Note: the PDK is modified. The flow below ran on ASAP7 with modified .lib files, in which the cells' delays, pin capacitances and power were randomly rescaled. The results are therefore not those of the original ASAP7. The other PDK files (.lef, .gds, wire RC) are unchanged.

`src/rtl/mux4_rr_scheduler_pkg.sv`:
```
// Shared types and constants for the 4-requester round-robin mux scheduler.
// Provides state encodings, requester count, select width and the rotate-priority pick.
package mux4_rr_scheduler_pkg;

    localparam int NREQ = 4;
    localparam int SELW = 2;

    typedef enum logic [1:0] {
        ST_IDLE  = 2'd0,
        ST_GRANT = 2'd1,
        ST_GAP   = 2'd2
    } state_t;

    // First requester at or after ptr, wrapping modulo 4.
    // Walking the offsets downwards lets the smallest offset win.
    function automatic logic [SELW-1:0] rr_pick(
        input logic [NREQ-1:0] req,
        input logic [SELW-1:0] ptr
    );
        logic [SELW-1:0] pick;
        logic [SELW-1:0] idx;
        pick = '0;
        for (int i = NREQ - 1; i >= 0; i--) begin
            idx = ptr + SELW'(i);
            if (req[idx]) pick = idx;
        end
        return pick;
    endfunction

endpackage

```
`src/rtl/mux4_rr_scheduler_if.sv`:
```
// Requester/consumer bundle of the round-robin mux scheduler.
// master: drives req and i0..i3; slave: drives gnt, sel, y_data, y_valid, busy.
interface mux4_rr_scheduler_if #(
    parameter int W = 1
) ();

    logic [3:0]   req;
    logic [W-1:0] i0;
    logic [W-1:0] i1;
    logic [W-1:0] i2;
    logic [W-1:0] i3;
    logic [3:0]   gnt;
    logic [1:0]   sel;
    logic [W-1:0] y_data;
    logic         y_valid;
    logic         busy;

    modport master (
        output req, i0, i1, i2, i3,
        input  gnt, sel, y_data, y_valid, busy
    );

    modport slave (
        input  req, i0, i1, i2, i3,
        output gnt, sel, y_data, y_valid, busy
    );

endinterface

```
`src/rtl/mux4_rr_scheduler_dp.sv`:
```
// W-bit 4:1 dataflow multiplexer shared by the scheduler's requesters.
// Ports: i0..i3 data inputs, sel {s1,s0}, y selected output.
module mux4_dp #(
    parameter int W = 1
) (
    input  logic [W-1:0] i0,
    input  logic [W-1:0] i1,
    input  logic [W-1:0] i2,
    input  logic [W-1:0] i3,
    input  logic [1:0]   sel,
    output logic [W-1:0] y
);

    assign y = sel[1] ? (sel[0] ? i3 : i2)
                      : (sel[0] ? i1 : i0);

endmodule

```
`src/rtl/mux4_rr_scheduler.sv`:
```
// Round-robin owner of a shared 4:1 mux with bounded tenure and a turnaround gap.
// Ports: clk, rst (sync, active high), bus (slave side: req/i0..i3 in; gnt/sel/y_data/y_valid/busy out).
module mux4_rr_scheduler
    import mux4_rr_scheduler_pkg::*;
#(
    parameter int W        = 1,
    parameter int MAX_HOLD = 4
) (
    input logic               clk,
    input logic               rst,
    mux4_rr_scheduler_if.slave bus
);

    localparam logic [7:0] HOLD_LAST = 8'(MAX_HOLD - 1);

    state_t            state_q, state_d;
    logic [NREQ-1:0]   gnt_q, gnt_d;
    logic [SELW-1:0]   sel_q, sel_d;
    logic [SELW-1:0]   ptr_q, ptr_d;
    logic [7:0]        hold_q, hold_d;
    logic              busy_q;
    logic [SELW-1:0]   win;
    logic [W-1:0]      mux_y;
    logic              y_valid;

    assign win = rr_pick(bus.req, ptr_q);

    always_comb begin
        state_d = state_q;
        gnt_d   = gnt_q;
        sel_d   = sel_q;
        ptr_d   = ptr_q;
        hold_d  = hold_q;
        case (state_q)
            ST_GRANT: begin
                // sel is left alone on release so the mux stays put through GAP.
                if (!bus.req[sel_q] || hold_q == HOLD_LAST) begin
                    state_d = ST_GAP;
                    gnt_d   = '0;
                end else begin
                    hold_d = hold_q + 8'd1;
                end
            end
            ST_IDLE, ST_GAP: begin
                if (|bus.req) begin
                    state_d = ST_GRANT;
                    gnt_d   = {{(NREQ-1){1'b0}}, 1'b1} << win;
                    sel_d   = win;
                    ptr_d   = win + 2'd1;
                    hold_d  = '0;
                end else begin
                    state_d = ST_IDLE;
                    gnt_d   = '0;
                end
            end
            default: begin
                state_d = ST_IDLE;
                gnt_d   = '0;
            end
        endcase
    end

    always_ff @(posedge clk) begin
        if (rst) begin
            state_q <= ST_IDLE;
            gnt_q   <= '0;
            sel_q   <= '0;
            ptr_q   <= '0;
            hold_q  <= '0;
            busy_q  <= 1'b0;
        end else begin
            state_q <= state_d;
            gnt_q   <= gnt_d;
            sel_q   <= sel_d;
            ptr_q   <= ptr_d;
            hold_q  <= hold_d;
            busy_q  <= (state_d != ST_IDLE);
        end
    end

    mux4_dp #(.W(W)) u_dp (
        .i0  (bus.i0),
        .i1  (bus.i1),
        .i2  (bus.i2),
        .i3  (bus.i3),
        .sel (sel_q),
        .y   (mux_y)
    );

    // The owner's live req gates validity, so a drop shows up before gnt falls.
    assign y_valid     = (state_q == ST_GRANT) & bus.req[sel_q];
    assign bus.y_valid = y_valid;
    assign bus.y_data  = y_valid ? mux_y : '0;
    assign bus.gnt     = gnt_q;
    assign bus.sel     = sel_q;
    assign bus.busy    = busy_q;

endmodule

```
`src/flat_wrapper.sv`:
```
// flat-port wrapper written by rule: the top's interface ports become plain ports
module mux4_rr_scheduler_flat import mux4_rr_scheduler_pkg::*;
#(
    parameter int W        = 1,
    parameter int MAX_HOLD = 4
)
  (clk, rst, bus_req, bus_i0, bus_i1, bus_i2, bus_i3, bus_gnt, bus_sel, bus_y_data, bus_y_valid, bus_busy);
  mux4_rr_scheduler_if #(.W(W)) bus_i ();
  input logic clk;
  input logic rst;
  input wire logic [$bits(bus_i.req)-1:0] bus_req;
  input wire logic [$bits(bus_i.i0)-1:0] bus_i0;
  input wire logic [$bits(bus_i.i1)-1:0] bus_i1;
  input wire logic [$bits(bus_i.i2)-1:0] bus_i2;
  input wire logic [$bits(bus_i.i3)-1:0] bus_i3;
  output wire logic [$bits(bus_i.gnt)-1:0] bus_gnt;
  output wire logic [$bits(bus_i.sel)-1:0] bus_sel;
  output wire logic [$bits(bus_i.y_data)-1:0] bus_y_data;
  output wire logic [$bits(bus_i.y_valid)-1:0] bus_y_valid;
  output wire logic [$bits(bus_i.busy)-1:0] bus_busy;
  assign bus_i.req = bus_req;
  assign bus_i.i0 = bus_i0;
  assign bus_i.i1 = bus_i1;
  assign bus_i.i2 = bus_i2;
  assign bus_i.i3 = bus_i3;
  assign bus_gnt = bus_i.gnt;
  assign bus_sel = bus_i.sel;
  assign bus_y_data = bus_i.y_data;
  assign bus_y_valid = bus_i.y_valid;
  assign bus_busy = bus_i.busy;
  mux4_rr_scheduler #(.W(W), .MAX_HOLD(MAX_HOLD)) u_core (.clk(clk), .rst(rst), .bus(bus_i));
endmodule
```
`config.mk`:
```
export PLATFORM = asap7
export DESIGN_NAME = mux4_rr_scheduler_flat
export DESIGN_NICKNAME = d
export VERILOG_FILES = /design/src/rtl/mux4_rr_scheduler_pkg.sv /design/src/rtl/mux4_rr_scheduler_if.sv /design/src/rtl/mux4_rr_scheduler_dp.sv /design/src/rtl/mux4_rr_scheduler.sv /design/src/flat_wrapper.sv
export SDC_FILE = /design/constraint.sdc
export NUM_CORES = 1
export LEC_CHECK = 0
export BC_NLDM_LIB_FILES = /design/modified/asap7sc7p5t_AO_RVT_FF_nldm_211120.lib /design/modified/asap7sc7p5t_INVBUF_RVT_FF_nldm_220122.lib /design/modified/asap7sc7p5t_OA_RVT_FF_nldm_211120.lib /design/modified/asap7sc7p5t_SIMPLE_RVT_FF_nldm_211120.lib /design/modified/asap7sc7p5t_SEQ_RVT_FF_nldm_220123.lib
export BUFFER_PORTS_ARGS = -buffer_cell BUFx4_ASAP7_75t_R
export CAP_MARGIN = 20
export CORE_MARGIN = 0.5
export CORE_UTILIZATION = 53
export CORNER = BC
export CTS_CLUSTER_SIZE = 24
export DETAILED_ROUTE_END_ITERATION = 7
export PLACE_DENSITY = 0.84
export SKIP_CTS_REPAIR_TIMING = 1
export SKIP_LAST_GASP = 1
export SYNTH_ARGS = -nofsm -noshare
export SYNTH_HDL_FRONTEND = slang
export SYNTH_HIERARCHICAL = 1
export SYNTH_MINIMUM_KEEP_SIZE = 0
export SYNTH_SLANG_ARGS = --single-unit
```
`constraint.sdc`:
```
# times in ps, capacitances in fF
create_clock -name clk -period 410 [get_ports clk]
set_clock_uncertainty 5 [all_clocks]
set_input_delay 82 -clock clk [delete_from_list [all_inputs] [get_ports clk]]
set_output_delay 82 -clock clk [all_outputs]
set_load 0.5 [all_outputs]
```
`asap7_excerpts/config.mk`:
```
# Excerpt of asap7/config.mk
# The design's config.mk overrides what is set with ?=.
export DONT_USE_CELLS          = *x1p*_ASAP7* *xp*_ASAP7*
export DONT_USE_CELLS          += SDF* ICG*
export PLACE_DENSITY ?= 0.60
export MIN_ROUTING_LAYER       ?= M2
export MIN_CLK_ROUTING_LAYER   ?= M4
export MAX_ROUTING_LAYER       ?= M7
```
`asap7_excerpts/tech.lef`:
```
# Excerpt of asap7/lef/asap7_tech_1x_201209.lef
LAYER M2
  TYPE ROUTING ;
  DIRECTION HORIZONTAL ;
  WIDTH 0.018 ;
  PITCH 0.045 0.036 ;
END M2
LAYER M3
  TYPE ROUTING ;
  DIRECTION VERTICAL ;
  PITCH 0.036 ;
  WIDTH 0.018 ;
END M3
LAYER M4
  TYPE ROUTING ;
  DIRECTION HORIZONTAL ;
  PITCH 0.048 ;
  WIDTH 0.024 ;
END M4
LAYER M5
  TYPE ROUTING ;
  DIRECTION VERTICAL ;
  PITCH 0.048 ;
  WIDTH 0.024 ;
END M5
LAYER M6
  TYPE ROUTING ;
  DIRECTION HORIZONTAL ;
  PITCH 0.064 ;
  WIDTH 0.032 ;
END M6
LAYER M7
  TYPE ROUTING ;
  DIRECTION VERTICAL ;
  PITCH 0.064 ;
  WIDTH 0.032 ;
  TYPE ROUTING ;
  DIRECTION VERTICAL ;
END M7
# Excerpt of asap7/lef/asap7sc7p5t_28_R_1x_220121a.lef
SITE asap7sc7p5t
  CLASS CORE ;
  SIZE 0.054 BY 0.270 ;
END asap7sc7p5t
```
`asap7_excerpts/setRC.tcl`:
```
# Excerpt of asap7/setRC.tcl
# kohm/um and fF/um, for estimates until the routed wires are extracted.
set_layer_rc -layer M2 -resistance 4.62311E-02 -capacitance 1.84542E-01
set_layer_rc -layer M3 -resistance 3.63251E-02 -capacitance 1.53955E-01
set_layer_rc -layer M4 -resistance 2.03083E-02 -capacitance 1.89434E-01
set_layer_rc -layer M5 -resistance 1.93005E-02 -capacitance 1.71593E-01
set_layer_rc -layer M6 -resistance 1.18619E-02 -capacitance 1.76146E-01
set_layer_rc -layer M7 -resistance 1.25311E-02 -capacitance 1.47030E-01
set_wire_rc -signal -resistance 3.23151E-02 -capacitance 1.73323E-01
set_wire_rc -clock -resistance 5.13971E-02 -capacitance 1.44549E-01
```
`asap7_excerpts/modified/cells.lib`:
```
/* modified .lib (not the original values) */
/* An excerpt, not the whole library; the values are the modified ones that the flow read. Cells:
   for some kinds of gate, the type with the most instances after synthesis (run 1). Some cells of
   the worst setup path after layout (run 1) are included. Delay tables are given for some arcs of
   that path, cut to the rows and columns near its slews and loads. Where several tables fit an
   arc's edges, the slowest sets its delay; tables that set no delay on this path are left out.
   Further tables are examples, with their first few index points only. All files have the units and
   conditions of the first. Everything else is left out. */
/* /design/modified/asap7sc7p5t_AO_RVT_FF_nldm_211120.lib (modified) */
library (asap7sc7p5t_AO_RVT_FF_nldm_211120) {
  delay_model : table_lookup;
  capacitive_load_unit (1,ff);
  leakage_power_unit : "1pW";
  time_unit : "1ps";
  voltage_unit : "1V";
  nom_voltage : 0.77;
  lu_table_template (delay_template_7x7_x1) {
    variable_1 : input_net_transition;
    variable_2 : total_output_net_capacitance;
  }
  cell (AOI21x1_ASAP7_75t_R) {
    area : 0.11664;
    leakage_power () {
      value : 52.5152;
    }
    pin (Y) {
      direction : output;
      function : "(!A1 * !B) + (!A2 * !B)";
      timing () {
        related_pin : "A1";
        timing_sense : negative_unate;
        timing_type : combinational;
        cell_rise (delay_template_7x7_x1) {
          index_1 ("5, 10, 20");
          index_2 ("0.36, 0.72");
          values ( \
            "5.37133, 6.30393", \
            "6.21752, 7.25429", \
            "7.37524, 8.56904" \
          );
        }
      }
    }
    pin (A1) {
      direction : input;
      capacitance : 1.12821;
      rise_capacitance : 1.11318;
      fall_capacitance : 1.12821;
    }
    pin (A2) {
      direction : input;
      capacitance : 0.991691;
      rise_capacitance : 0.990844;
      fall_capacitance : 0.991691;
    }
    pin (B) {
      direction : input;
      capacitance : 1.12987;
      rise_capacitance : 1.12987;
      fall_capacitance : 1.12761;
    }
  }
}
/* /design/modified/asap7sc7p5t_INVBUF_RVT_FF_nldm_220122.lib (modified) */
library (asap7sc7p5t_INVBUF_RVT_FF_nldm_211120) {
  lu_table_template (delay_template_7x7_x1) {
    variable_1 : input_net_transition;
    variable_2 : total_output_net_capacitance;
  }
  power_lut_template (power_template_7x7_x1) {
    variable_1 : input_transition_time;
    variable_2 : total_output_net_capacitance;
  }
  cell (BUFx12f_ASAP7_75t_R) {
    area : 0.26244;
    leakage_power () {
      value : 443.581;
    }
    pin (Y) {
      direction : output;
      function : "A";
    }
    pin (A) {
      direction : input;
      capacitance : 3.1221;
      rise_capacitance : 3.1221;
      fall_capacitance : 3.11629;
    }
  }
  cell (BUFx4_ASAP7_75t_R) {
    area : 0.10206;
    pin (Y) {
      direction : output;
      function : "A";
      timing () {
        related_pin : "A";
        timing_sense : positive_unate;
        timing_type : combinational;
        cell_rise (delay_template_7x7_x1) {
          index_1 ("5, 10, 20");
          index_2 ("2.88, 5.76");
          values ( \
            "13.6358, 15.6629", \
            "14.8146, 16.8903", \
            "17.1831, 19.1934" \
          );
        }
      }
    }
    pin (A) {
      direction : input;
      capacitance : 0.698359;
      rise_capacitance : 0.698359;
      fall_capacitance : 0.697787;
    }
  }
  cell (INVx1_ASAP7_75t_R) {
    area : 0.04374;
    leakage_power () {
      value : 17.6127;
    }
    pin (Y) {
      direction : output;
      function : "!A";
      internal_power () {
        related_pin : "A";
        rise_power (power_template_7x7_x1) {
          index_1 ("5, 10");
          index_2 ("0.72, 1.44, 2.88");
          values ( \
            "0.181092, 0.186508, 0.190952", \
            "0.174361, 0.17762, 0.180919" \
          );
        }
      }
    }
    pin (A) {
      direction : input;
      capacitance : 0.806785;
      rise_capacitance : 0.80674;
      fall_capacitance : 0.806785;
    }
  }
  cell (INVx4_ASAP7_75t_R) {
    area : 0.08748;
    pin (Y) {
      direction : output;
      function : "!A";
      timing () {
        related_pin : "A";
        timing_sense : negative_unate;
        timing_type : combinational;
        cell_fall (delay_template_7x7_x1) {
          index_1 ("40, 80");
          index_2 ("5.76, 11.52");
          values ( \
            "16.6675, 24.2471", \
            "21.0319, 31.0629" \
          );
        }
      }
    }
    pin (A) {
      direction : input;
      capacitance : 3.06009;
      rise_capacitance : 3.06009;
      fall_capacitance : 3.05574;
    }
  }
}
/* /design/modified/asap7sc7p5t_OA_RVT_FF_nldm_211120.lib (modified) */
library (asap7sc7p5t_OA_RVT_FF_nldm_211120) {
  lu_table_template (delay_template_7x7_x1) {
    variable_1 : input_net_transition;
    variable_2 : total_output_net_capacitance;
  }
  power_lut_template (power_template_7x7_x1) {
    variable_1 : input_transition_time;
    variable_2 : total_output_net_capacitance;
  }
  cell (OA211x2_ASAP7_75t_R) {
    area : 0.11664;
    leakage_power () {
      value : 56.0337;
    }
    pin (Y) {
      direction : output;
      function : "(A1 * B * C) + (A2 * B * C)";
      timing () {
        related_pin : "C";
        timing_sense : positive_unate;
        timing_type : combinational;
        when : "(A1 * A2 * B)";
        cell_fall (delay_template_7x7_x1) {
          index_1 ("10, 20, 40, 80");
          index_2 ("1.44, 2.88, 5.76");
          values ( \
            "36.125, 39.8013, 45.6315", \
            "40.2586, 43.9411, 49.7524", \
            "49.198, 52.883, 58.6776", \
            "64.3923, 68.313, 74.3549" \
          );
        }
      }
      internal_power () {
        related_pin : "C";
        when : "(!A1 * A2 * B)";
        rise_power (power_template_7x7_x1) {
          index_1 ("5, 10");
          index_2 ("1.44, 2.88, 5.76");
          values ( \
            "0.353132, 0.362363, 0.376572", \
            "0.349857, 0.358776, 0.373107" \
          );
        }
      }
    }
    pin (A1) {
      direction : input;
      capacitance : 0.687281;
      rise_capacitance : 0.681532;
      fall_capacitance : 0.687281;
    }
    pin (A2) {
      direction : input;
      capacitance : 0.724432;
      rise_capacitance : 0.723985;
      fall_capacitance : 0.724432;
    }
    pin (B) {
      direction : input;
      capacitance : 0.555012;
      rise_capacitance : 0.555012;
      fall_capacitance : 0.54647;
    }
    pin (C) {
      direction : input;
      capacitance : 0.568021;
      rise_capacitance : 0.568021;
      fall_capacitance : 0.55771;
    }
  }
}
/* /design/modified/asap7sc7p5t_SIMPLE_RVT_FF_nldm_211120.lib (modified) */
library (asap7sc7p5t_SIMPLE_RVT_FF_nldm_250407) {
  lu_table_template (delay_template_7x7) {
    variable_1 : input_net_transition;
    variable_2 : total_output_net_capacitance;
  }
  cell (AND2x2_ASAP7_75t_R) {
    area : 0.08748;
    cell_leakage_power : 65.8004;
    leakage_power () {
      value : 65.8004;
    }
    pin (Y) {
      direction : output;
      function : "(A * B)";
      timing () {
        related_pin : "B";
        timing_sense : positive_unate;
        timing_type : combinational;
        cell_rise (delay_template_7x7) {
          index_1 ("20, 40");
          index_2 ("1.44, 2.88, 5.76");
          values ( \
            "20.1679, 22.8671, 27.5672", \
            "23.976, 26.7297, 31.4845" \
          );
        }
      }
    }
    pin (A) {
      direction : input;
      capacitance : 0.627735;
      rise_capacitance : 0.627735;
      fall_capacitance : 0.615202;
    }
    pin (B) {
      direction : input;
      capacitance : 0.640482;
      rise_capacitance : 0.639514;
      fall_capacitance : 0.640482;
    }
  }
  cell (NAND2x1_ASAP7_75t_R) {
    area : 0.08748;
    cell_leakage_power : 56.9578;
    leakage_power () {
      value : 56.9578;
    }
    pin (Y) {
      direction : output;
      function : "(!A) + (!B)";
      timing () {
        related_pin : "A";
        timing_sense : negative_unate;
        timing_type : combinational;
        cell_rise (delay_template_7x7) {
          index_1 ("5, 10, 20");
          index_2 ("0.72, 1.44");
          values ( \
            "7.98759, 10.0499", \
            "9.6758, 11.7504", \
            "12.6631, 15.1316" \
          );
        }
      }
    }
    pin (A) {
      direction : input;
      capacitance : 1.04661;
      rise_capacitance : 1.04661;
      fall_capacitance : 1.01395;
    }
    pin (B) {
      direction : input;
      capacitance : 1.04813;
      rise_capacitance : 1.04657;
      fall_capacitance : 1.04813;
    }
  }
  cell (NOR2x1_ASAP7_75t_R) {
    area : 0.08748;
    cell_leakage_power : 35.3221;
    leakage_power () {
      value : 35.3221;
    }
    pin (Y) {
      direction : output;
      function : "(!A * !B)";
    }
    pin (A) {
      direction : input;
      capacitance : 1.00228;
      rise_capacitance : 0.96853;
      fall_capacitance : 1.00228;
    }
    pin (B) {
      direction : input;
      capacitance : 1.01585;
      rise_capacitance : 1.01585;
      fall_capacitance : 1.01405;
    }
  }
  cell (NOR3x1_ASAP7_75t_R) {
    area : 0.16038;
    pin (Y) {
      direction : output;
      function : "(!A * !B * !C)";
      timing () {
        related_pin : "B";
        timing_sense : negative_unate;
        timing_type : combinational;
        cell_rise (delay_template_7x7) {
          index_1 ("5, 10, 20, 40");
          index_2 ("2.88, 5.76, 11.52");
          values ( \
            "15.0298, 23.1363, 39.2952", \
            "16.4363, 24.5565, 40.7151", \
            "18.9928, 27.1657, 43.3544", \
            "22.7098, 32.0162, 48.5172" \
          );
        }
      }
    }
    pin (A) {
      direction : input;
      capacitance : 1.32041;
      rise_capacitance : 1.32041;
      fall_capacitance : 1.31608;
    }
    pin (B) {
      direction : input;
      capacitance : 1.28477;
      rise_capacitance : 1.23944;
      fall_capacitance : 1.28477;
    }
    pin (C) {
      direction : input;
      capacitance : 1.24862;
      rise_capacitance : 1.19836;
      fall_capacitance : 1.24862;
    }
  }
  cell (OR3x1_ASAP7_75t_R) {
    area : 0.08748;
    cell_leakage_power : 34.2191;
    leakage_power () {
      value : 34.2191;
    }
    pin (Y) {
      direction : output;
      function : "(A) + (B) + (C)";
      timing () {
        related_pin : "A";
        timing_sense : positive_unate;
        timing_type : combinational;
        cell_rise (delay_template_7x7) {
          index_1 ("5, 10");
          index_2 ("0.72, 1.44, 2.88");
          values ( \
            "7.28944, 8.80825, 11.655", \
            "8.31631, 9.83704, 12.6893" \
          );
        }
      }
    }
    pin (A) {
      direction : input;
      capacitance : 0.699454;
      rise_capacitance : 0.699454;
      fall_capacitance : 0.69814;
    }
    pin (B) {
      direction : input;
      capacitance : 0.65611;
      rise_capacitance : 0.643562;
      fall_capacitance : 0.65611;
    }
    pin (C) {
      direction : input;
      capacitance : 0.691507;
      rise_capacitance : 0.677484;
      fall_capacitance : 0.691507;
    }
  }
  cell (XNOR2x2_ASAP7_75t_R) {
    area : 0.16038;
    cell_leakage_power : 111.143;
    leakage_power () {
      value : 111.143;
    }
    pin (Y) {
      direction : output;
      function : "(A * B) + (!A * !B)";
      timing () {
        related_pin : "A";
        timing_sense : non_unate;
        timing_type : combinational;
        cell_rise (delay_template_7x7) {
          index_1 ("5, 10, 20");
          index_2 ("1.44, 2.88, 5.76");
          values ( \
            "21.7721, 24.1528, 28.4272", \
            "22.9852, 25.3717, 29.6417", \
            "25.1085, 27.4919, 31.773" \
          );
        }
      }
    }
    pin (A) {
      direction : input;
      capacitance : 1.23375;
      rise_capacitance : 1.22645;
      fall_capacitance : 1.23375;
    }
    pin (B) {
      direction : input;
      capacitance : 1.15635;
      rise_capacitance : 1.15635;
      fall_capacitance : 1.04677;
    }
  }
}
/* /design/modified/asap7sc7p5t_SEQ_RVT_FF_nldm_220123.lib (modified) */
library (asap7sc7p5t_SEQ_RVT_FF_nldm_220123) {
  lu_table_template (delay_template_7x7) {
    variable_1 : input_net_transition;
    variable_2 : total_output_net_capacitance;
  }
  power_lut_template (passive_power_template_7x1) {
    variable_1 : input_transition_time;
  }
  cell (DFFHQNx1_ASAP7_75t_R) {
    area : 0.2916;
    leakage_power () {
      value : 120.558;
    }
    pin (QN) {
      direction : output;
      function : "IQN";
      timing () {
        related_pin : "CLK";
        timing_sense : non_unate;
        timing_type : rising_edge;
        cell_rise (delay_template_7x7) {
          index_1 ("10, 20");
          index_2 ("1.44, 2.88, 5.76");
          values ( \
            "52.5222, 59.9382, 72.3646", \
            "56.066, 63.4722, 75.8728" \
          );
        }
      }
    }
    pin (CLK) {
      direction : input;
      capacitance : 0.568991;
      rise_capacitance : 0.564019;
      fall_capacitance : 0.568991;
      internal_power () {
        when : "(!D * !QN)";
        fall_power (passive_power_template_7x1) {
          index_1 ("5, 10");
          values ( \
            "1.32119, 1.31052" \
          );
        }
      }
    }
    pin (D) {
      direction : input;
      capacitance : 0.677272;
      rise_capacitance : 0.677272;
      fall_capacitance : 0.674989;
    }
    ff (IQN,IQNN) {
      clocked_on : "CLK";
      next_state : "!D";
    }
  }
}
```
(results with the modified .lib)
# Word level (Yosys, flattened, before mapping)
# Index checks and enable logic that the tools add are counted.
# Widths: inputs -> output; s select.
[word_totals] regBits=19 latchBits=0 mem_bits_rw=0 romBits=0 in_bits=10 wordCells=60 mem_count=0
[op_classes] add_sub_neg=5 n_mul=0 n_div=0 n_lt_le_gt_ge=5 eq_ne=6 shifts=1 n_mux=27 bitwise=1 n_reduce_logical=9
[ops] cell="$mux 8" n=2
[ops] cell="$pmux 8 s2" n=1
[ops] cell="$lt 2x3->1 const B" n=5
[ops] cell="$bmux 1 s2" n=5
[ops] cell="$mux 1" n=10
[ops] cell="$mux 2" n=5
[ops] cell="$add 8x1->8 const B" n=1
[ops] cell="$eq 8x2->1 const B" n=1
[ops] cell="$mux 4" n=2
[ops] cell="$pmux 4 s2" n=1
[ops] cell="$add 2x1->2 const B" n=2
[ops] cell="$add 2x2->2 const B" n=2
[ops] cell="$ne 2x1->1 const B" n=2
[ops] cell="$pmux 2 s2" n=1
[ops] cell="$reduce_bool 2->1" n=2
[ops] cell="$reduce_or 4->1" n=1
[ops] cell="$shl 1x2->4 const A" n=1
[ops] cell="$reduce_and 3->1" n=1
[ops] cell="$eq 2x1->1 const B" n=1
[ops] cell="$eq 2x2->1 const B" n=1
[ops] cell="$logic_not 2->1" n=1
[ops] cell="$ne 2x2->1 const B" n=1
[ops] cell="$reduce_and 2->1" n=1
[ops] cell="$reduce_or 2->1" n=1
[ops] cell="3 further kinds" n=3

# Logic depth before layout (Yosys ltp)
# Gate-level depths: netlist (run 1).
[logic_depth] ltp_word=10 ltp_mapped=7 ltp_nobuf=5

# Cells and area by module
# The synthesis (run 1) kept the hierarchy.
[by_module_without_submodules] module="mux4_rr_scheduler" instances=1 cells_each=120 area_each_um2=15.032 seq_area_each_um2=5.540
[by_module_without_submodules] module="mux4_dp" instances=1 cells_each=8 area_each_um2=0.685 seq_area_each_um2=0.000

# Worst setup path after synthesis (run 1)
# OpenSTA, ideal clock, no wires.
[synth_timing] path_type="in2out" startpoint="input port bus_req[3]" endpoint="output port bus_y_data" t_arrival_ps=166.3 required_ps=323.0 setup_slack_ps=156.7 cell_stages=4 path_buffers=0 cell_sequence="INVx1 -> OA211x2 -> NOR3x1 -> AND2x2"
[synth_between] elab_chain_cells=4
[synth_lines] element="start: declaration" line="flat_wrapper.sv:11" rtl="input wire logic [$bits(bus_i.req)-1:0] bus_req;"
[synth_lines] element="$bmux 1 s2" line="mux4_rr_scheduler.sv:91" rtl="assign y_valid = (state_q == ST_GRANT) & bus.req[sel_q];"
[synth_lines] element="$mux 1 (implied by the code)" line="mux4_rr_scheduler.sv:91"
[synth_lines] element="$and 1x1->1" line="mux4_rr_scheduler.sv:91"
[synth_lines] element="via bus_y_valid" line="flat_wrapper.sv:19" rtl="output wire logic [$bits(bus_i.y_valid)-1:0] bus_y_valid;"
[synth_lines] element="$mux 1" line="mux4_rr_scheduler.sv:93" rtl="assign bus.y_data = y_valid ? mux_y : '0;"
[synth_lines] element="end: declaration" line="flat_wrapper.sv:18" rtl="output wire logic [$bits(bus_i.y_data)-1:0] bus_y_data;"
# The timed path passes the listed nets, and every way through them passes these cells. The select of a mux whose other input is x is not followed.

# Worst setup path after layout (run 1)
[layout_timing] startpoint="register u_core.sel_q[1] (netlist: u_core/bus.sel[1])" endpoint="output port bus_y_data"
[layout_between] elab_chain_cells=4
[layout_lines] element="start: declaration" line="mux4_rr_scheduler.sv:18" rtl="logic [SELW-1:0] sel_q, sel_d;"
[layout_lines] element="start signal: assignment" line="mux4_rr_scheduler.sv:74" rtl="sel_q <= sel_d;"
[layout_lines] element="$bmux 1 s2" line="mux4_rr_scheduler.sv:91"
[layout_lines] element="$mux 1 (implied by the code)" line="mux4_rr_scheduler.sv:91"
[layout_lines] element="$and 1x1->1" line="mux4_rr_scheduler.sv:91"
[layout_lines] element="$mux 1 (*)" line="mux4_rr_scheduler.sv:93"
# Mark *: on every way between the ends. The rest lies on a longest branch, timed or not. The select of a mux whose other input is x is not followed.

# Cells and area after synthesis (run 1), for the excerpt's cell types
[synth_cell_usage] cell="INVx1" n=21 total_area_um2=0.919
[synth_cell_usage] cell="DFFHQNx1" n=19 total_area_um2=5.540
[synth_cell_usage] cell="OA211x2" n=9 total_area_um2=1.050
[synth_cell_usage] cell="AND2x2" n=8 total_area_um2=0.700
[synth_cell_usage] cell="NAND2x1" n=8 total_area_um2=0.700
[synth_cell_usage] cell="OR3x1" n=7 total_area_um2=0.612
[synth_cell_usage] cell="AOI21x1" n=4 total_area_um2=0.467
[synth_cell_usage] cell="NOR2x1" n=4 total_area_um2=0.350
[synth_cell_usage] cell="NOR3x1" n=2 total_area_um2=0.321
[synth_cell_usage] cell="BUFx12f" n=1 total_area_um2=0.262
[synth_cell_usage] cell="XNOR2x2" n=1 total_area_um2=0.160
[synth_cell_usage] cell="INVx4" n=1 total_area_um2=0.087
[synth_cell_usage] cell="types not in the excerpt (18)" n=43 total_area_um2=4.549
[synth_cell_usage] cell="total" n=128 total_area_um2=15.717

# Cell delays on the worst setup path of the routed design (run 1)
# Loads are pin plus wire capacitance. Wire resistance can move a delay away from a plain table lookup.
[layout_path_start] path_type="reg2out" launch_clk_at_ps=25.3
[layout_path_arcs] cell="DFFHQNx1" pins="CLK to QN" edges="rise to rise" wire_delay_in_ps=0.0 input_transition_ps=18.2 fanout=2 load_fF=3.81 cell_delay_ps=66.7 out_arrival_ps=92.0
[layout_path_arcs] cell="INVx4" pins="A to Y" edges="rise to fall" wire_delay_in_ps=0.3 input_transition_ps=43.3 fanout=7 load_fF=6.19 cell_delay_ps=17.3 out_arrival_ps=109.6
[layout_path_arcs] cell="OA211x2" pins="C to Y" edges="fall to fall" wire_delay_in_ps=0.3 input_transition_ps=23.2 fanout=3 load_fF=2.81 cell_delay_ps=45.1 out_arrival_ps=155.0
[layout_path_arcs] cell="NOR3x1" pins="B to Y" edges="fall to rise" wire_delay_in_ps=0.2 input_transition_ps=18.5 fanout=5 load_fF=4.52 cell_delay_ps=23.2 out_arrival_ps=178.4
[layout_path_arcs] cell="AND2x2" pins="B to Y" edges="rise to rise" wire_delay_in_ps=0.1 input_transition_ps=37.9 fanout=1 load_fF=0.77 cell_delay_ps=22.3 out_arrival_ps=200.8
[layout_path_arcs] cell="BUFx4" pins="A to Y" edges="rise to rise" wire_delay_in_ps=0.1 input_transition_ps=7.7 fanout=1 load_fF=0.61 cell_delay_ps=12.7 out_arrival_ps=213.5
[layout_path_end] t_arrival_ps=213.5 required_ps=323.0 setup_slack_ps=109.5

(results with the modified .lib)
==> reports/summary.txt, run 1 <==
Vias in the first global route: 1,110
Post-DRT Antenna Nets: 0
Vias per inst: 5.914
Register area: 5.540 um2
Worst Path Class, Setup: reg2out
Commonest non-fill, non-tap cells in the layout: INVx1, DFFHQNx1, BUFx4
Clock Latency Late Sink: 26 ps
Worst R2R Start: u_core/hold_q[5]
Worst reg2reg setup slack: 153 ps
Final WL: 258 um
Worst Path Max Fanout: 7
WP data arrival: 214 ps
Drt wl/cell: 1.380 um
DR DRC count: 0
Die Outline Area: 41.54 um2
Peak supply drop: 6724 uV
Max Slew Vio Count: 0
Outcome: completed
Setup tns final: 0 ps
Inserted Diodes: 0
Post-Syn Area: 15.72 um2
PnR Total Power: 0.2550 mW
Avg Inst Size Synth: 0.1228 um2
RD Place Congestion: 0.5044
Setup Viol. Count Final: 0
Maximum number of pins on one net before global-route repair: 17
RSZ-0062 raised after global routing: false
# H-tree levels: 1
IO buf count: 18
GR Overflow Total: 0
Post-synth net total: 138
Leak pwr: 7.793 nW
Min cycle time layout: 300.5 ps
Yosys top cell by area: DFFHQNx1
Worst Max-Slew Pin Slew: 95.47 ps
Die W: 6.445 um
Minimum hold slack: 46.68 ps
Hpwl dp: 200.9 um
Synth area leaders: DFFHQNx1, OA211x2, INVx1
Critical path startpoint category: flip-flop
Clock Tree Buf Depth: 2
Fin. Hold Viols: 0
Critical Path RT: 323 ps
Share of layout cells above drive strength 1: 38.78%
Fill cells: 165
Final period utilization: 73.30%
CTS tree: done
M3 usage: 17.99%
CTS buffer count: 3
First-pass GRT wire length: 437 um
GR Util M2: 16.95%
Sink Count: 19
Placed insts: 183
Yosys warning total: 34
Total of max-cap violations: 0
Busiest layer in global routing: M3
NumNets Final: 158
Final non-filler cell total: 187
Sequential share of the synthesized area: 35.25%
Hold Startpoint: u_core/state_q[1]
Commonest non-fill, non-tap cell in the layout: INVx1
Initial core utilization: 53.90%
Drt pass-1 iters: 2
Multi-input logic area: 8.631 um2
RR Endpoint: u_core/hold_q[6]
Clock slew at reported path FFs: 19 ps
Synth unique cells: 30
R2R cell count: 5
Via count: 1,106
Hold depth: 1
Synth top area share: 35.25%
Root Buffer: BUFx2
Die Y: 6.445 um
Rows: 20
Pwr/cell area: 13,760 nW/um2
Synth Instances: 128
CP endpoint kind: output port
Fmax: 3327 MHz
Seq cells post-synth: 19
M4 Use GR: 3.040%
End of the worst hold path: u_core/state_q[1]
# IOs: 19
Drt initial violations: 32
Rel. slew slack: 70.17%
Hold WC Path Type: reg2reg
Total Routing Usage GR: 8.184%
Core Area: 29.16 um2
Layout Area Growth over Synthesis: 17.91%
-- worst max-delay path: stages (launching register included) --
cell,delay [ps]
DFFHQNx1,67
INVx4,17
OA211x2,45
NOR3x1,23
AND2x2,22
BUFx4,13
-- Yosys cell counts, drive strengths merged --
cell type,n
OR3,7
DFFHQN,19
XNOR2,1
OA22,1
OR4,2
NOR3,2
AOI22,2
NOR2,5
OAI21,5
AND4,2
AO21,4
AND3,8
OA211,9
AO22,1
BUF,3
OA21,7
NAND2,8
AND5,1
INV,23
AND2,8
OR2,3
OAI22,1
AO32,2
AOI21,4
-- sequential cells by signal, indices dropped and copies added (netlist names) --
name	cells
u_core/hold_q	8
u_core/bus.gnt	4
u_core/bus.sel	2
u_core/ptr_q	2
u_core/state_q	2
u_core/bus.busy	1
-- per-layer routing --
metal / vias to the layer above / wire length (um) / share of wire (%)
M1: 477 / - / -
M2: 574 / 99 / 38
M3: 39 / 138 / 53
M4: 16 / 13 / 5.0
M5: 0 / 6 / 2.3
M6: 0 / 0 / 0
M7: - / 0 / 0
-- worst max-delay path by stage --
stage                                 start    endpoint  slack, ps  depth (start not counted)
after floorplan                  bus_req[3]  bus_y_data        157                          4
after global placement           bus_req[1]  bus_y_data        125                          6
after detailed placement         bus_req[1]  bus_y_data        122                          6
after CTS                 u_core/bus.sel[1]  bus_y_data        108                          5
after global routing      u_core/state_q[0]  bus_y_data        102                          5
final                     u_core/bus.sel[1]  bus_y_data        109                          5
-- stage by stage --
step                setup slack [ps]  cell area (um2)  util (%)
finish                         109.5            18.53     63.55
global route                   101.8            18.53     63.55
CTS                            108.4            18.53     63.55
detailed placement             121.6            18.24     62.55
global placement               124.6            18.24     62.55
floorplan                      156.7            15.72         -
-- report_power, final --
part	internal, mW	total [mW]	leakage, nW	switching [mW]
logic	0.0398	0.0680	5.17	0.0282
registers	0.141	0.147	2.47	0.00639
clock network	0.0172	0.0398	0.148	0.0226
-- layout make-up --
cell class                      instances  area share (%)
Tap cell                               40           6.294
Clock buffer                            4           1.574
Sequential cell                        19           29.90
Timing Repair Buffer                   18           9.913
Multi-Input combinational cell         83           46.58
Inverter                               23           5.744
-- cell families after synthesis --
kind of cell,after synthesis,share of synthesized area [%]
simple gates,46,27.74
xor+xnor,1,1.020
buf+inv,26,9.833
flops,19,35.25
compound gates,36,26.16
Note: power is estimated with default switching activity, not from simulation.
==> inputs of run 2 (changes only) <==
--- a/config.mk
+++ b/config.mk
@@ -5,6 +5,7 @@
 export SDC_FILE = /design/constraint.sdc
 export NUM_CORES = 1
 export LEC_CHECK = 0
+export ABC_AREA = 1
 export BC_NLDM_LIB_FILES = /design/modified/asap7sc7p5t_AO_RVT_FF_nldm_211120.lib /design/modified/asap7sc7p5t_INVBUF_RVT_FF_nldm_220122.lib /design/modified/asap7sc7p5t_OA_RVT_FF_nldm_211120.lib /design/modified/asap7sc7p5t_SIMPLE_RVT_FF_nldm_211120.lib /design/modified/asap7sc7p5t_SEQ_RVT_FF_nldm_220123.lib
 export BUFFER_PORTS_ARGS = -buffer_cell BUFx4_ASAP7_75t_R
 export CAP_MARGIN = 20
@@ -13,7 +14,7 @@
 export CORNER = BC
 export CTS_CLUSTER_SIZE = 24
 export DETAILED_ROUTE_END_ITERATION = 7
-export PLACE_DENSITY = 0.84
+export PLACE_DENSITY = 0.82
 export SKIP_CTS_REPAIR_TIMING = 1
 export SKIP_LAST_GASP = 1
 export SYNTH_ARGS = -nofsm -noshare
==> constraint.sdc (replaced) <==
# times in ps, capacitances in fF
create_clock -name clk -period 300 [get_ports clk]
set_clock_uncertainty 5 [all_clocks]
set_input_delay 60 -clock clk [delete_from_list [all_inputs] [get_ports clk]]
set_output_delay 60 -clock clk [all_outputs]
set_load 0.5 [all_outputs]
(results with the modified .lib)
==> run 2 against run 1 <==
- total power rose to 2.6 times the previous value
- register-to-register slack got worse by 110 ps
- sequential power rose by 69%
- clock power grew 100%
- routed wire length increased by 23%
- area after synthesis grew 29%
- synthesized cell count rose by 37%
- combinational power grew to 4.8 times the previous value
- first-iteration DRC count fell by 88%
- non-clock buffer count increased by 1
- cell count rose by 28%
- highest routed layer unchanged
==> reports/summary.txt, run 2 <==
Hpwl dp: 266.5 um (was 200.9 um)
R2R cell count: 9 (was 5)
Final instance area: 23.63 um2 (was 18.53 um2)
Drt initial violations: 4 (was 32)
Worst Path Class, Setup: reg2out (unchanged)
Worst R2R Start: u_core/bus.sel[0] (was u_core/hold_q[5])
Root Buffer: BUFx2 (unchanged)
Busiest layer in global routing: M3 (unchanged)
Die Outline Area: 51.47 um2 (was 41.54 um2)
Most numerous cell in the Yosys netlist: NAND2x1 (was INVx1)
Clock Tree Buf Depth: 2 (unchanged)
Critical Path End: bus_y_data (unchanged)
Hold Startpoint: rst (was u_core/state_q[1])
NumNets Final: 206 (was 158)
Clock Latency Late Sink: 27 ps (was 26 ps)
Most flop-heavy register: u_core/hold_q (unchanged)
Critical path startpoint category: flip-flop (unchanged)
Simple-gate share of the synthesized area: 36.22% (was 27.74%)
CTS tree: done (unchanged)
Rel. slew slack: 78.24% (was 70.17%)
Yosys warning total: 34 (unchanged)
# IOs: 19 (unchanged)
Post-Syn Area: 20.21 um2 (was 15.72 um2)
Setup tns final: 0 ps (unchanged)
Drt pass-1 iters: 2 (unchanged)
Die Y: 7.174 um (was 6.445 um)
Post-DRT Antenna Nets: 0 (unchanged)
Post-DP Area: 23.18 um2 (was 18.24 um2)
Setup Viol. Count Final: 0 (unchanged)
WP data arrival: 199 ps (was 214 ps)
CTS buffer count: 3 (unchanged)
Core Area: 36.25 um2 (was 29.16 um2)
Maximum number of pins on one net before global-route repair: 16 (was 17)
Inserted Diodes: 0 (unchanged)
RSZ-0062 raised after global routing: false (unchanged)
GR Util M2: 17.94% (was 16.95%)
RR Endpoint: u_core/hold_q[2] (was u_core/hold_q[6])
Adder-Cell Fraction of Synth Area: 0% (unchanged)
Final non-filler cell total: 239 (was 187)
Seq cells post-synth: 19 (unchanged)
Hold WC Path Type: in2reg (was reg2reg)
Final WL: 317 um (was 258 um)
Avg Inst Size Synth: 0.1155 um2 (was 0.1228 um2)
Critical path's slowest cell: DFFHQNx1 (unchanged)
PnR Total Power: 0.6542 mW (was 0.2550 mW)
Sequential share of the synthesized area: 27.42% (was 35.25%)
Total of max-cap violations: 0 (unchanged)
Crit path launch: u_core/bus.sel[0] (was u_core/bus.sel[1])
Total Routing Usage GR: 8.327% (was 8.184%)
Critical Path RT: 235 ps (was 323 ps)
Fin util: 65.21% (was 63.55%)
Synth Instances: 175 (was 128)
Initial core utilization: 55.75% (was 53.90%)
Compound-Gate Fraction of Synth Area: 24.82% (was 26.16%)
Slowest cell delay on critical path: 76 ps (was 67 ps)
Largest family of logic cells by synthesized area: simple AND/OR/NAND/NOR gates (unchanged)
Vias in the first global route: 1,346 (was 1,110)
Vias per inst: 5.828 (was 5.914)
RD Place Congestion: 0.4877 (was 0.5044)
Drt wl/cell: 1.326 um (was 1.380 um)
Main synth FF type: DFFHQNx1 (unchanged)
Leak pwr: 10.68 nW (was 7.793 nW)
# H-tree levels: 1 (unchanged)
Worst reg2reg setup slack: 48 ps (was 153 ps)
M3 usage: 18.47% (was 17.99%)
GR Overflow Total: 0 (unchanged)
Synth top area share: 27.42% (was 35.25%)
Rows: 22 (was 20)
M4 Use GR: 2.510% (was 3.040%)
Commonest non-fill, non-tap cell in the layout: NAND2x1 (was INVx1)
Pwr/cell area: 27,680 nW/um2 (was 13,760 nW/um2)
Fmax: 3794 MHz
Min cycle time layout: 263.6 ps
Fin. Hold Viols: 0 (unchanged)
Outcome: completed (unchanged)
Yosys top cell by area: DFFHQNx1 (unchanged)
Sink Count: 19 (unchanged)
Asr flop ratio synth: 0% (unchanged)
Share of layout cells above drive strength 1: 31.28% (was 38.78%)
Post-synth net total: 185 (was 138)
First-pass GRT wire length: 552 um (was 437 um)
Peak supply drop: 7266 uV (was 6724 uV)
CP cell instances: INVx5 -> NAND2x1 -> AO21x2 -> NAND2x2 -> AND3x1 -> BUFx4 (was INVx4 -> OA211x2 -> NOR3x1 -> AND2x2 -> BUFx4)
Die W: 7.174 um (was 6.445 um)
Worst Path Max Fanout: 7 (unchanged)
Via count: 1,393 (was 1,106)
Synth unique cells: 30 (unchanged)
Max Slew Vio Count: 0 (unchanged)
Layout Area Growth over Synthesis: 16.95% (was 17.91%)
Max reg flops: 8 (unchanged)
XOR/XNOR Fraction of Synth Area: 3.175% (was 1.020%)
IO buf count: 18 (unchanged)
List of most frequent post-synthesis cells: NAND2x1, AOI21x1, INVx1 (was INVx1, DFFHQNx1, OA211x2)
Clock slew at reported path FFs: 21 ps (was 19 ps)
Commonest non-fill, non-tap cells in the layout: NAND2x1, AOI21x1, INVx1 (was INVx1, DFFHQNx1, BUFx4)
Final period utilization: 87.86%
Synth area leaders: DFFHQNx1, AOI21x1, NAND2x1 (was DFFHQNx1, OA211x2, INVx1)
DR DRC count: 0 (unchanged)
Placed insts: 235 (was 183)
CP endpoint kind: output port (unchanged)
Worst Max-Slew Pin Slew: 69.62 ps (was 95.47 ps)
run 2: changes by cell type after synthesis, moves of 3 or more:
cell	previous run	this run
INVx5	0	3
AND3x2	3	0
NAND2x1	8	36
NOR2x1	4	9
OR3x1	7	3
AO21x2	0	4
OR2x2	3	12
OAI21x1	5	1
OA211x2	9	0
AOI21x1	4	28
AND2x2	8	5
OA21x2	7	2
run 2: per-layer routing:
metal	share of wire, %	wire length, um
M2	40	127
M7	0	0
M4	4.4	14
M6	0	0
M5	1.6	5
M3	53	169
run 2: critical path: cells and delay by family, from the launching register on:
| kind | cells | cell delay, ps |
|---|---|---|
| DFF | 1 | 76 |
| buffers and inverters | 2 | 36 |
| AOI/OAI and AO/OA | 1 | 18 |
| and+or+nand+nor | 3 | 40 |
run 2: cells by family (layout without fill, tap and decap cells):
logic type	Yosys count	count (layout)
buffers and inverters	31	51
flip-flops	19	19
XOR/XNOR	4	4
AO/OA/AOI/OAI	43	43
AND/OR/NAND/NOR	78	78
run 2: worst min path at each step:
stage,end,slack [ps],depth (start not counted)
after floorplan,u_core/bus.gnt[1],46,1
after global placement,u_core/bus.gnt[2],49,2
after detailed placement,u_core/bus.gnt[1],49,2
after CTS,u_core/hold_q[3],35,2
after global routing,u_core/hold_q[3],34,2
final,u_core/hold_q[3],34,2
run 2: final cells by class:
cell class / instances / area (um2)
inverter: 28 / 1.458
multi-input combinational: 125 / 12.98
sequential: 19 / 5.540
tap: 44 / 1.283
timing repair buffer: 19 / 1.925
clock buffer: 4 / 0.4520
fill: 203 / 12.61
run 2: metrics by stage:
step / hold slack (ps) / setup WS [ps]
global route: 34.44 / 30.43
global placement: 48.69 / 51.95
finish: 34.35 / 36.42
CTS: 35.17 / 36.95
detailed placement: 48.98 / 47.07
floorplan: 46.21 / 59.41
run 2: report_power, final:
group          switching [mW]  internal (mW)  total (mW)
clock network          0.0337         0.0472      0.0809
logic                   0.162          0.163       0.325
registers              0.0174          0.231       0.248
total                   0.213          0.441       0.654
==> inputs of run 3 (changes only) <==
--- a/config.mk
+++ b/config.mk
@@ -5,7 +5,7 @@
 export SDC_FILE = /design/constraint.sdc
 export NUM_CORES = 1
 export LEC_CHECK = 0
-export ABC_AREA = 1
+export ABC_AREA = 0
 export BC_NLDM_LIB_FILES = /design/modified/asap7sc7p5t_AO_RVT_FF_nldm_211120.lib /design/modified/asap7sc7p5t_INVBUF_RVT_FF_nldm_220122.lib /design/modified/asap7sc7p5t_OA_RVT_FF_nldm_211120.lib /design/modified/asap7sc7p5t_SIMPLE_RVT_FF_nldm_211120.lib /design/modified/asap7sc7p5t_SEQ_RVT_FF_nldm_220123.lib
 export BUFFER_PORTS_ARGS = -buffer_cell BUFx4_ASAP7_75t_R
 export CAP_MARGIN = 20
@@ -14,7 +14,7 @@
 export CORNER = BC
 export CTS_CLUSTER_SIZE = 24
 export DETAILED_ROUTE_END_ITERATION = 7
-export PLACE_DENSITY = 0.82
+export PLACE_DENSITY = 0.84
 export SKIP_CTS_REPAIR_TIMING = 1
 export SKIP_LAST_GASP = 1
 export SYNTH_ARGS = -nofsm -noshare
(results with the modified .lib)
==> run 3 against run 2 <==
- combinational power shrank 71%
- setup slack got worse by 20 ps
- cell count is 21% lower
==> reports/summary.txt, run 3 (synthesized netlist as in run 1, its figures left out) <==
Slowest cell delay on critical path: 68 ps (was 76 ps)
Fill cells: 154 (was 203)
Root Buffer: BUFx2 (unchanged)
WP data arrival: 219 ps (was 199 ps)
Worst Path Max Fanout: 7 (unchanged)
Fin. Hold Viols: 0 (unchanged)
Clock Tree Buf Depth: 2 (unchanged)
Buffers and inverters on the worst path: 2 (unchanged)
Layout Area Growth over Synthesis: 18.55% (was 16.95%)
Min cycle time layout: 283.7 ps (was 263.6 ps)
Fmax: 3525 MHz (was 3794 MHz)
Drt pass-1 iters: 2 (unchanged)
GR Overflow Total: 0 (unchanged)
Die Outline Area: 41.54 um2 (was 51.47 um2)
Pwr/cell area: 18,880 nW/um2 (was 27,680 nW/um2)
Leak pwr: 7.887 nW (was 10.68 nW)
# IOs: 19 (unchanged)
Hpwl dp: 201.2 um (was 266.5 um)
IO buf count: 18 (unchanged)
Max reg flops: 8 (unchanged)
Max Slew Vio Count: 0 (unchanged)
DR top layer: M5 (unchanged)
Share of layout cells above drive strength 1: 39.19% (was 31.28%)
Clock Latency Late Sink: 27 ps (about the same)
# H-tree levels: 1 (unchanged)
PnR Total Power: 0.3518 mW (was 0.6542 mW)
M2 wire length: 92 um (was 127 um)
Die W: 6.445 um (was 7.174 um)
Peak supply drop: 9111 uV (was 7266 uV)
Total of max-cap violations: 0 (unchanged)
Clock slew at reported path FFs: 22 ps (was 21 ps)
Rows: 20 (was 22)
Post-DRT Antenna Nets: 0 (unchanged)
CP endpoint kind: output port (unchanged)
Final WL: 250 um (was 317 um)
Vias per inst: 6.133 (was 5.828)
Vias in the first global route: 1,148 (was 1,346)
RD Place Congestion: 0.4994 (was 0.4877)
Commonest non-fill, non-tap cells in the layout: INVx1, DFFHQNx1, BUFx4 (was NAND2x1, AOI21x1, INVx1)
Maximum number of pins on one net before global-route repair: 13 (was 16)
M3 WL: 131 um (was 169 um)
Critical Path RT: 235 ps (about the same)
Top delay family on crit path: flip-flops (unchanged)
Setup tns final: 0 ps (unchanged)
Setup Viol. Count Final: 0 (unchanged)
Worst Path Class, Setup: reg2out (unchanged)
Inserted Diodes: 0 (unchanged)
Multi-input logic area: 8.631 um2 (was 12.98 um2)
Critical path's slowest cell: DFFHQNx1 (unchanged)
Initial core utilization: 53.90% (was 55.75%)
Final non-filler cell total: 188 (was 239)
Most flop-heavy register: u_core/hold_q (unchanged)
Total Routing Usage GR: 8.341% (was 8.327%)
RSZ-0062 raised after global routing: false (unchanged)
Drt initial violations: 34 (was 4)
Commonest non-fill, non-tap cell in the layout: INVx1 (was NAND2x1)
Hold WC Path Type: in2reg (unchanged)
Worst Max-Slew Pin Slew: 71.04 ps (was 69.62 ps)
DR DRC count: 0 (unchanged)
CP cell instances: INVx4 -> OA211x2 -> NOR3x1 -> AND2x2 -> BUFx4 (was INVx5 -> NAND2x1 -> AO21x2 -> NAND2x2 -> AND3x1 -> BUFx4)
Placed insts: 184 (was 235)
Critical path startpoint category: flip-flop (unchanged)
Core Area: 29.16 um2 (was 36.25 um2)
M4 wire len: 15 um (was 14 um)
First-pass GRT wire length: 452 um (was 552 um)
Outcome: completed (unchanged)
Die Y: 6.445 um (was 7.174 um)
Via count: 1,153 (was 1,393)
Drt wl/cell: 1.330 um (was 1.326 um)
Worst reg2reg setup slack: 54 ps (was 48 ps)
Sink Count: 19 (unchanged)
CTS buffer count: 3 (unchanged)
Rel. slew slack: 77.80% (was 78.24%)
CTS tree: done (unchanged)
Register area: 5.540 um2 (unchanged)
NumNets Final: 159 (was 206)
Final period utilization: 94.56% (was 87.86%)
[run 3: changes by cell type in the layout (fill, tap and decap cells not counted), moves of 3 or more]
| cell | change |
|---|---|
| OA211x2 | +9 |
| OAI21x1 | +4 |
| AND3x2 | +3 |
| NOR2x1 | -5 |
| OA21x2 | +5 |
| AO21x2 | -4 |
| INVx5 | -3 |
| AND2x2 | +3 |
| NAND2x1 | -28 |
| OR3x1 | +4 |
| AOI21x1 | -24 |
| OR2x2 | -9 |
[run 3: routing by layer]
metal	GRT usage (%)	vias to the layer above
M7	0	-
M6	0	0
M5	2.810	0
M4	3.040	18
M3	17.83	53
M2	16.92	603
M1	-	479
[run 3: final cells by class]
cell class	instances	share of cell area, %
inverter	23	5.712
clock buffer	3	1.174
timing repair buffer	19	10.33
tap	40	6.260
clock inverter	1	0.4695
sequential	19	29.73
multi-input combinational	83	46.32
[run 3: worst reg2reg max path, delay by kind of cell (launching register included)]
family | cells | stage delay [ps]
AO/OA/AOI/OAI | 1 | 21
AND/OR/NAND/NOR | 4 | 119
buffers and inverters | 1 | 21
flip-flops | 1 | 72
[run 3: power breakdown]
part / internal [mW] / switching [mW]
registers: 0.192 / 0.00880
logic: 0.0553 / 0.0385
clock network: 0.0205 / 0.0367
[run 3: stage by stage]
stage | hold slack, ps | setup WS (ps) | area, um2 | utilization, %
CTS | 27.71 | 15.91 | 18.63 | 63.90
detailed placement | 45.31 | 48.81 | 18.33 | 62.85
global route | 26.88 | 10.19 | 18.63 | 63.90
floorplan | 43.72 | 74.63 | 15.72 | -
global placement | 44.89 | 51.56 | 18.33 | 62.85
finish | 28.02 | 16.32 | 18.63 | 63.90
[run 3: path summary, 6_finish.rpt]
path,to,from,cells after the start
worst min register to register,u_core/state_q[1],u_core/state_q[1],1
worst min-delay path,u_core/bus.busy,rst,2
worst max-delay path,bus_y_data,u_core/bus.sel[1],5
worst max register to register,u_core/hold_q[0],u_core/hold_q[5],6
